==> config.mk <==
export PLATFORM = asap7
export DESIGN_NAME = fetch_unit
export DESIGN_NICKNAME = d
export VERILOG_FILES = /design/src/rtl/fetch_unit.sv
export SDC_FILE = /design/constraint.sdc
export NUM_CORES = 1
export LEC_CHECK = 0
export ABC_CLOCK_PERIOD_IN_PS = 795
export BUFFER_PORTS_ARGS = -buffer_cell BUFx2_ASAP7_75t_R
export CAP_MARGIN = 10
export CORE_ASPECT_RATIO = 0.8
export CORE_UTILIZATION = 63
export CORNER = BC
export DETAILED_ROUTE_END_ITERATION = 12
export GPL_TIMING_DRIVEN = 0
export MAX_ROUTING_LAYER = M5
export PLACE_DENSITY = 0.88
export SLEW_MARGIN = 20
export SYNTH_ARGS = -nofsm -noshare
export SYNTH_HDL_FRONTEND = slang
export SYNTH_SLANG_ARGS = --single-unit
==> constraint.sdc <==
# times in ps, capacitances in fF
create_clock -name clk -period 795 [get_ports clk]
set_input_delay 0 -clock clk [delete_from_list [all_inputs] [get_ports clk]]
set_output_delay 0 -clock clk [all_outputs]
set_load 1 [all_outputs]
==> src/rtl/fetch_unit.sv <==
// Instruction fetch stage: credit-limited sequential fetch, response buffer, redirect flush.
// Optional stall counter output is enabled by defining FETCH_STALL_CNT_EN.
module fetch_unit #(
  parameter int              XLEN     = 64,
  parameter logic [XLEN-1:0] RESET_PC = 64'h0000_0000_8000_0000,
  parameter int              DEPTH    = 2
) (
  input  logic            clk,
  input  logic            rst,
  output logic            imem_req_valid,
  input  logic            imem_req_ready,
  output logic [XLEN-1:0] imem_req_addr,
  input  logic            imem_rsp_valid,
  input  logic [31:0]     imem_rsp_data,
  input  logic            redirect_valid,
  input  logic [XLEN-1:0] redirect_pc,
  output logic            inst_valid,
  input  logic            inst_ready,
  output logic [63:0]     inst_o,
  output logic [XLEN-1:0] pc_o
`ifdef FETCH_STALL_CNT_EN
  ,
  output logic [31:0]     stall_cnt
`endif
);

  localparam int PW = $clog2(DEPTH);
  localparam int CW = PW + 1;

  typedef struct packed {
    logic [XLEN-1:0] pc;
    logic [31:0]     inst;
  } entry_t;

  entry_t          ibuf [DEPTH];
  entry_t          head;
  logic [PW-1:0]   rd_ptr;
  logic [PW-1:0]   wr_ptr;
  logic [CW-1:0]   count;
  logic [CW-1:0]   outstanding;
  logic [CW-1:0]   discard;
  logic [CW-1:0]   out_nxt;
  logic [CW:0]     credit;
  logic [XLEN-1:0] fetch_pc;
  logic [XLEN-1:0] rsp_pc;
  logic [XLEN-1:0] redir_pc;
  logic            req_fire;
  logic            drop;
  logic            push;
  logic            pop;
  logic            unused_bits;

  assign unused_bits = ^redirect_pc[1:0];
  assign redir_pc    = {redirect_pc[XLEN-1:2], 2'b00};

  // Requests in flight plus buffered entries may never exceed DEPTH.
  assign credit = {1'b0, outstanding} + {1'b0, count};

  assign imem_req_valid = !rst && !redirect_valid
                        && (credit < (CW+1)'(DEPTH));
  assign imem_req_addr  = fetch_pc;

  assign head       = ibuf[rd_ptr];
  assign inst_valid = !rst && (count != '0);
  assign inst_o     = inst_valid ? {32'b0, head.inst} : '0;
  assign pc_o       = inst_valid ? head.pc : '0;

  assign req_fire = imem_req_valid && imem_req_ready;
  assign drop     = redirect_valid || (discard != '0);
  assign push     = imem_rsp_valid && !drop;
  assign pop      = inst_valid && inst_ready && !redirect_valid;
  assign out_nxt  = outstanding + CW'(req_fire)
                  - CW'(imem_rsp_valid);

  always_ff @(posedge clk) begin
    if (rst) begin
      fetch_pc    <= RESET_PC;
      rsp_pc      <= RESET_PC;
      rd_ptr      <= '0;
      wr_ptr      <= '0;
      count       <= '0;
      outstanding <= '0;
      discard     <= '0;
    end else begin
      outstanding <= out_nxt;
      if (redirect_valid) begin
        fetch_pc <= redir_pc;
        rsp_pc   <= redir_pc;
        rd_ptr   <= '0;
        wr_ptr   <= '0;
        count    <= '0;
        discard  <= out_nxt;
      end else begin
        if (req_fire)
          fetch_pc <= fetch_pc + XLEN'(4);
        if (push) begin
          wr_ptr <= wr_ptr + PW'(1);
          rsp_pc <= rsp_pc + XLEN'(4);
        end
        if (pop)
          rd_ptr <= rd_ptr + PW'(1);
        count <= count + CW'(push) - CW'(pop);
        if (imem_rsp_valid && (discard != '0))
          discard <= discard - CW'(1);
      end
    end
  end

  always_ff @(posedge clk) begin
    if (push)
      ibuf[wr_ptr] <= '{pc: rsp_pc, inst: imem_rsp_data};
  end

  always_ff @(posedge clk) begin
    if (!rst) begin
      assert (!(push && !pop && count == CW'(DEPTH)));
      assert (discard <= outstanding);
    end
  end

`ifdef FETCH_STALL_CNT_EN
  always_ff @(posedge clk) begin
    if (rst)
      stall_cnt <= '0;
    else if ((!inst_valid || (imem_req_valid && !imem_req_ready))
             && (stall_cnt != '1))
      stall_cnt <= stall_cnt + 32'd1;
  end
`endif

endmodule
==> out/metrics.csv, run 1 <==
metric,value,unit
outcome,"finished, final reports clean",
dr_wl_m3,4.04,mm
portBuffers,256,
cp_slowest_stage_delay,51,ps
core-area,389,um2
min_period_over_period,0.383,
r2r-end,imem_req_addr[63],
cts_made_buffers,17,
hold_path_end,rsp_pc[63],
timing.rr.start,imem_req_addr[3],
drt-total-wl,8.22,mm
die_x,24.2,um
grt_usage,0.259,
synth-main-ff-cell,DFFHQNx1,
critPathBufInv,3,
endpoint_kind,flip-flop,
yosys.area.top_type,DFFHQNx1,
cts_resized,0,
grt_pass1_vias,21900,
critical_path_class,flip-flop to flip-flop,
synth_area_leaders,"DFFHQNx1 (38%), NAND2x1 (8.6%), OA21x2 (6.7%)",
grt_pass1_wl,12.1,mm
grt_setup_unrepaired,no,
critical_path.cell_chain,"OR4x1, BUFx6f, OR4x1, OR3x1, BUFx6f, OR4x1, OR5x1, NAND3x1, BUFx2",
synth_seq_cells,321,
crit_arrival,365,ps
netlist_instances,2029,
insertion_delay,69,ps
drc,0,
worst_pin_slew,79.0,ps
drt-initial-drc-count,844,
slowest_stage,DFFHQNx1,
cts-root-buf,BUFx8,
setup_viol,0,
r2r_slack,491,ps
worstHoldPathCells,5,
finalNetCount,2948,
grt_max_degree,27,
yosysWarnings,1,
yosys.cell_types.count,35,
leakagePower,201,nW
hold_path.class,input port to flip-flop,
hold_ws,0.796,ps
dp_slack,515,ps
ys_async_sr_fraction,0,
die_y,19.8,um
htree_levels,1,
powerDensity,6010,mW/mm2
max_slew_margin,0.753,
path_max_fanout,9,
rows,65,
path_clk_slew,17,ps
fin_util,0.816,
setup_slack,491,ps
wl_m4,1.43,mm
ys_seq_area_frac,0.377,
drive_gt1_frac,0.482,
drtAntennaViolNets,0,
skew,7.60,ps
synth_commonest_cells,"DFFHQNx1 (321), NAND2x1 (245), BUFx2 (203)",
globalRoute.totalOverflow,0,
maxCapViolCount,0,
syn_area,249,um2
crit_path_frequent_cell,OR4x1,
cts_buffer_depth,3,
viasPerCell,8.22,
antennaDiodeCount,0,
io_pins,296,
first_pass_iters,4,
fmax,3.29,GHz
wl_m2,2.36,mm
start_kind,flip-flop,
syn_to_final_growth,27.6,%
nFillCells,1499,
cts_tree,done,
vias,24600,
tns,0,ps
cts_sinks,321,
cp_top_family,simple AND/OR/NAND/NOR gates,
dieArea,479,um2
hold_start,redirect_pc[63],
yosysMostFrequentCell,DFFHQNx1,
hold_viol_final,0,
post_drt_wl_per_cell,2.75,um
worstRegToRegCells,9,
cp.required,855,ps
syn_avg_cell_area,0.123,um2
yosys.area.top_type_share,0.377,
place.gp.congestion,0.658,
peakVddDrop,2.71,mV
drv_slew,0,
period_minus_slack,304,ps
start_util,0.640,
dp_hpwl,5.12,mm
-- flip-flops by register name, indices dropped and copies added, names as in the netlist, named ones only --
| register | cells |
|---|---|
| ibuf | 188 |
| imem_req_addr | 62 |
| rsp_pc | 62 |
| count | 2 |
| discard | 2 |
| outstanding | 2 |
| rd_ptr | 1 |
| wr_ptr | 1 |
-- through the flow --
step	cell area, um2	power, mW	cells
floorplan	250	1.27	2064
global placement	273	1.33	2450
detailed placement	273	1.34	2450
CTS	316	1.88	2977
global route	317	1.94	2987
finish	317	1.91	2987
-- layout make-up --
type | instances | area, um2 | share of cell area
Tap cell | 130 | 3.79 | 0.0120
Sequential cell | 321 | 93.6 | 0.295
Multi-Input combinational cell | 1308 | 131 | 0.413
Buffer | 213 | 15.9 | 0.0501
Clock inverter | 3 | 0.292 | 0.000919
Clock buffer | 27 | 7.32 | 0.0231
Timing Repair Buffer | 763 | 55.6 | 0.175
Inverter | 186 | 8.14 | 0.0257
Tie cell | 36 | 1.57 | 0.00496
-- worst max path at each step --
stage	from	to	slack, ps	cells past startpoint
floorplan	imem_req_addr[3]	imem_req_addr[52]	536	10
global placement	rsp_pc[7]	rsp_pc[60]	517	7
detailed placement	rsp_pc[7]	rsp_pc[60]	515	7
CTS	imem_req_addr[3]	imem_req_addr[63]	505	9
global route	imem_req_addr[3]	imem_req_addr[63]	491	9
finish	imem_req_addr[3]	imem_req_addr[63]	491	9
-- where the power goes --
| part | switching [mW] | internal, mW |
|---|---|---|
| Clock | 0.224 | 0.263 |
| Sequential | 0.0912 | 0.833 |
| Combinational | 0.231 | 0.265 |
| Total | 0.546 | 1.36 |
-- per-layer routing --
metal  share of wire  vias up  GRT usage
M4              0.17      486     0.0556
M5             0.047        0     0.0503
M7                 0        -          -
M3              0.49     3004      0.425
M6                 0        0          -
M2              0.29    12500      0.434
M1                 -     8579          -
-- placed cells by master, fill, tap and decap left out, drive strengths merged, types with 11 or more instances in the layout --
cell    instances
OA21          162
AO21          106
AOI21          89
AO22           13
BUF          1003
AO32           64
NAND2         245
AND3           63
AND2           53
OR4            78
OR2            31
OR5            25
NOR2           90
OA211         108
OAI21          62
TIELO          36
OR3            80
INV           189
XNOR2          11
DFFHQN        321
-- logic make-up after synthesis --
| kind of cell | after synthesis | synth area share |
|---|---|---|
| simple gates | 678 | 0.248 |
| xor+xnor | 13 | 0.00839 |
| compound gates | 617 | 0.270 |
| flops | 321 | 0.377 |
| other cells | 1 | 0.000176 |
| buf+inv | 399 | 0.0966 |
-- tightest hold or removal path: stages --
cell,delay (ps)
BUFx2,11
BUFx2,13
BUFx2,15
AO32x1,20
OR3x1,20
-- timing repair --
| item | 4_1_cts | 5_1_grt |
|---|---|---|
| setup buffers | 0 | 0 |
| hold endpoints to repair | 197 | 15 |
| hold buffers | 497 | 10 |
Power figures use the tool's default switching activity.
==> run 2: changes to the inputs <==
- ABC_CLOCK_PERIOD_IN_PS: 795 -> 280
- CORE_UTILIZATION: 63 -> 58
- PLACE_DENSITY: 0.88 -> 0.82
- clock period: 795 -> 280 ps (I/O delays scaled with it)
==> run 2 against run 1 <==
  * The run now ends with negative setup slack unresolved
  * Wire length is 5.3% lower
  * Die area increased by 7.8%
  * Global-route usage decreased by 3.4 points
  * Flip-flop and latch count did not move
  * Highest routed layer unchanged
==> out/metrics.csv, run 2 (synthesis gave the netlist of run 1 again) <==
metric,value,unit,change
cts_sinks,321,,unchanged
setup_viol,1,,was 0
cts_buffer_depth,3,,unchanged
peakVddDrop,7.46,mV,was 2.71 mV
min_period_over_period,1.00,,was 0.383
syn_to_final_growth,27.8,%,was 27.6%
fmax,3.56,GHz,was 3.29 GHz
first_pass_iters,4,,unchanged
r2r_slack,-1,ps,was 491 ps
period_minus_slack,281,ps,was 304 ps
core-area,424,um2,was 389 um2
hold_path_end,imem_req_addr[31],,was rsp_pc[63]
htree_levels,1,,unchanged
hold_path.class,input port to flip-flop,,unchanged
start_util,0.586,,was 0.640
globalRoute.totalOverflow,0,,unchanged
worstRegToRegCells,10,,was 9
path_max_fanout,9,,unchanged
vias,23800,,was 24.6k
wl_m4,1.31,mm,was 1.43 mm
rows,68,,was 65
drt-total-wl,7.79,mm,was 8.22 mm
grt_usage,0.225,,was 0.259
grt_max_degree,29,,was 27
viasPerCell,7.94,,was 8.22
max_slew_margin,0.811,,was 0.753
hold_start,redirect_pc[31],,was redirect_pc[63]
powerDensity,16600,mW/mm2,was 6010 mW/mm2
hold_viol_final,0,,unchanged
antennaDiodeCount,0,,unchanged
grt_setup_unrepaired,yes,,was no
die_y,20.5,um,was 19.8 um
slowest_stage,DFFHQNx1,,unchanged
io_pins,296,,unchanged
dieArea,516,um2,was 479 um2
skew,9.08,ps,was 7.60 ps
cts_tree,done,,unchanged
worst_pin_slew,60.4,ps,was 79.0 ps
r2r-end,imem_req_addr[57],,was imem_req_addr[63]
outcome,finished with violations,,"was finished, final reports clean"
drv_slew,0,,unchanged
timing.rr.start,imem_req_addr[4],,was imem_req_addr[3]
final_cell_mix,"BUFx2 (965), DFFHQNx1 (318), NAND2x1 (245)",,"was BUFx2 (968), DFFHQNx1 (321), NAND2x1 (245)"
final_common_cell,BUFx2,,unchanged
dp_hpwl,5.07,mm,was 5.12 mm
grt_pass1_vias,21200,,was 21.9k
cts_made_buffers,17,,unchanged
cts-root-buf,BUFx8,,unchanged
start_kind,flip-flop,,unchanged
drc,0,,unchanged
largest_reg_flops,188,,unchanged
maxCapViolCount,0,,unchanged
path_clk_slew,16,ps,was 17 ps
critical_path.cell_chain,"OR4x1, BUFx6f, OR4x1, BUFx6f, OR4x1, BUFx6f, BUFx3, OR5x1, NAND2x1, AO32x1",,"was OR4x1, BUFx6f, OR4x1, OR3x1, BUFx6f, OR4x1, OR5x1, NAND3x1, BUFx2"
cp_slowest_stage_delay,46,ps,was 51 ps
fin_util,0.749,,was 0.816
worstHoldPathCells,6,,was 5
largest-register,ibuf,,unchanged
setup_slack,-1.08,ps,was 491 ps
insertion_delay,70,ps,was 69 ps
place.gp.congestion,0.638,,was 0.658
critical_path_class,flip-flop to flip-flop,,unchanged
dr_wl_m3,3.69,mm,was 4.04 mm
die_x,25.1,um,was 24.2 um
endpoint_kind,flip-flop,,unchanged
drtAntennaViolNets,0,,unchanged
portBuffers,256,,unchanged
leakagePower,202,nW,was 201 nW
crit_arrival,341,ps,was 365 ps
drive_gt1_frac,0.486,,was 0.482
grt_pass1_wl,11.4,mm,was 12.1 mm
drt-initial-drc-count,634,,was 844
cp.required,339,ps,was 855 ps
wl_m2,2.45,mm,was 2.36 mm
post_drt_wl_per_cell,2.60,um,was 2.75 um
finalNetCount,2956,,was 2948
violations,negative setup slack,,
tns,-1.08,ps,was 0 ps
run 2: power by group:
group	leakage, nW	internal (mW)	switching, mW
Clock	6.52	0.616	0.650
Combinational	145	0.754	0.636
Sequential	50.7	2.37	0.250
run 2: what timing repair did:
action	CTS	global route
endpoints found under the setup margin	1	14
setup buffers	1	8
pin swaps	0	7
gates resized for setup	0	11
hold buffers	498	8
endpoints found under the hold margin	197	9
run 2: area by class of cell:
cell class                 instances  area [um2]
multi-input combinational       1308         131
inverter                         186        8.14
clock buffer                      21        5.88
sequential                       321        93.6
fill                            1924         107
tie                               36        1.57
clock inverter                     9       0.875
timing repair buffer             771        56.3
buffer                           213        16.1
tap                              136        3.97
run 2: through the flow:
| stage | area [um2] | total power, mW | hold WS, ps | instances | setup slack [ps] |
|---|---|---|---|---|---|
| 2_1_floorplan | 250 | 3.61 | 3.58 | 2064 | 21.4 |
| 5_1_grt | 318 | 5.37 | 0.584 | 3001 | -4.49 |
| 4_1_cts | 316 | 5.22 | -9.55 | 2985 | 1.54 |
| 3_5_place_dp | 273 | 3.81 | 16.9 | 2456 | 0.585 |
| 6_report | 318 | 5.27 | 2.57 | 3001 | -1.08 |
| 3_3_place_gp | 273 | 3.79 | 16.8 | 2456 | 1.04 |
run 2: how the worst max path moves through the flow:
stage,startpoint,slack (ps),to,depth (start not counted)
floorplan,imem_req_addr[3],21,imem_req_addr[52],10
global route,imem_req_addr[4],-4,imem_req_addr[57],10
CTS,imem_req_addr[2],2,imem_req_addr[52],10
global placement,rsp_pc[7],1,rsp_pc[60],7
detailed placement,rsp_pc[7],0.6,rsp_pc[60],7
finish,imem_req_addr[4],-1,imem_req_addr[57],10
run 2: critical path, delay by kind of cell (launching register included):
kind	cells	cell delay [ps]
AO/OA/AOI/OAI	1	19
flip-flops	1	46
buffers and inverters	4	67
AND/OR/NAND/NOR	5	136
run 2: per-layer routing:
layer  track usage  part of all wire  vias up
M7               -                 0        -
M6               -                 0        0
M5          0.0382             0.044        0
M4          0.0514              0.17      404
M3           0.357              0.47     2552
M2           0.392              0.31    12300
M1               -                 -     8594
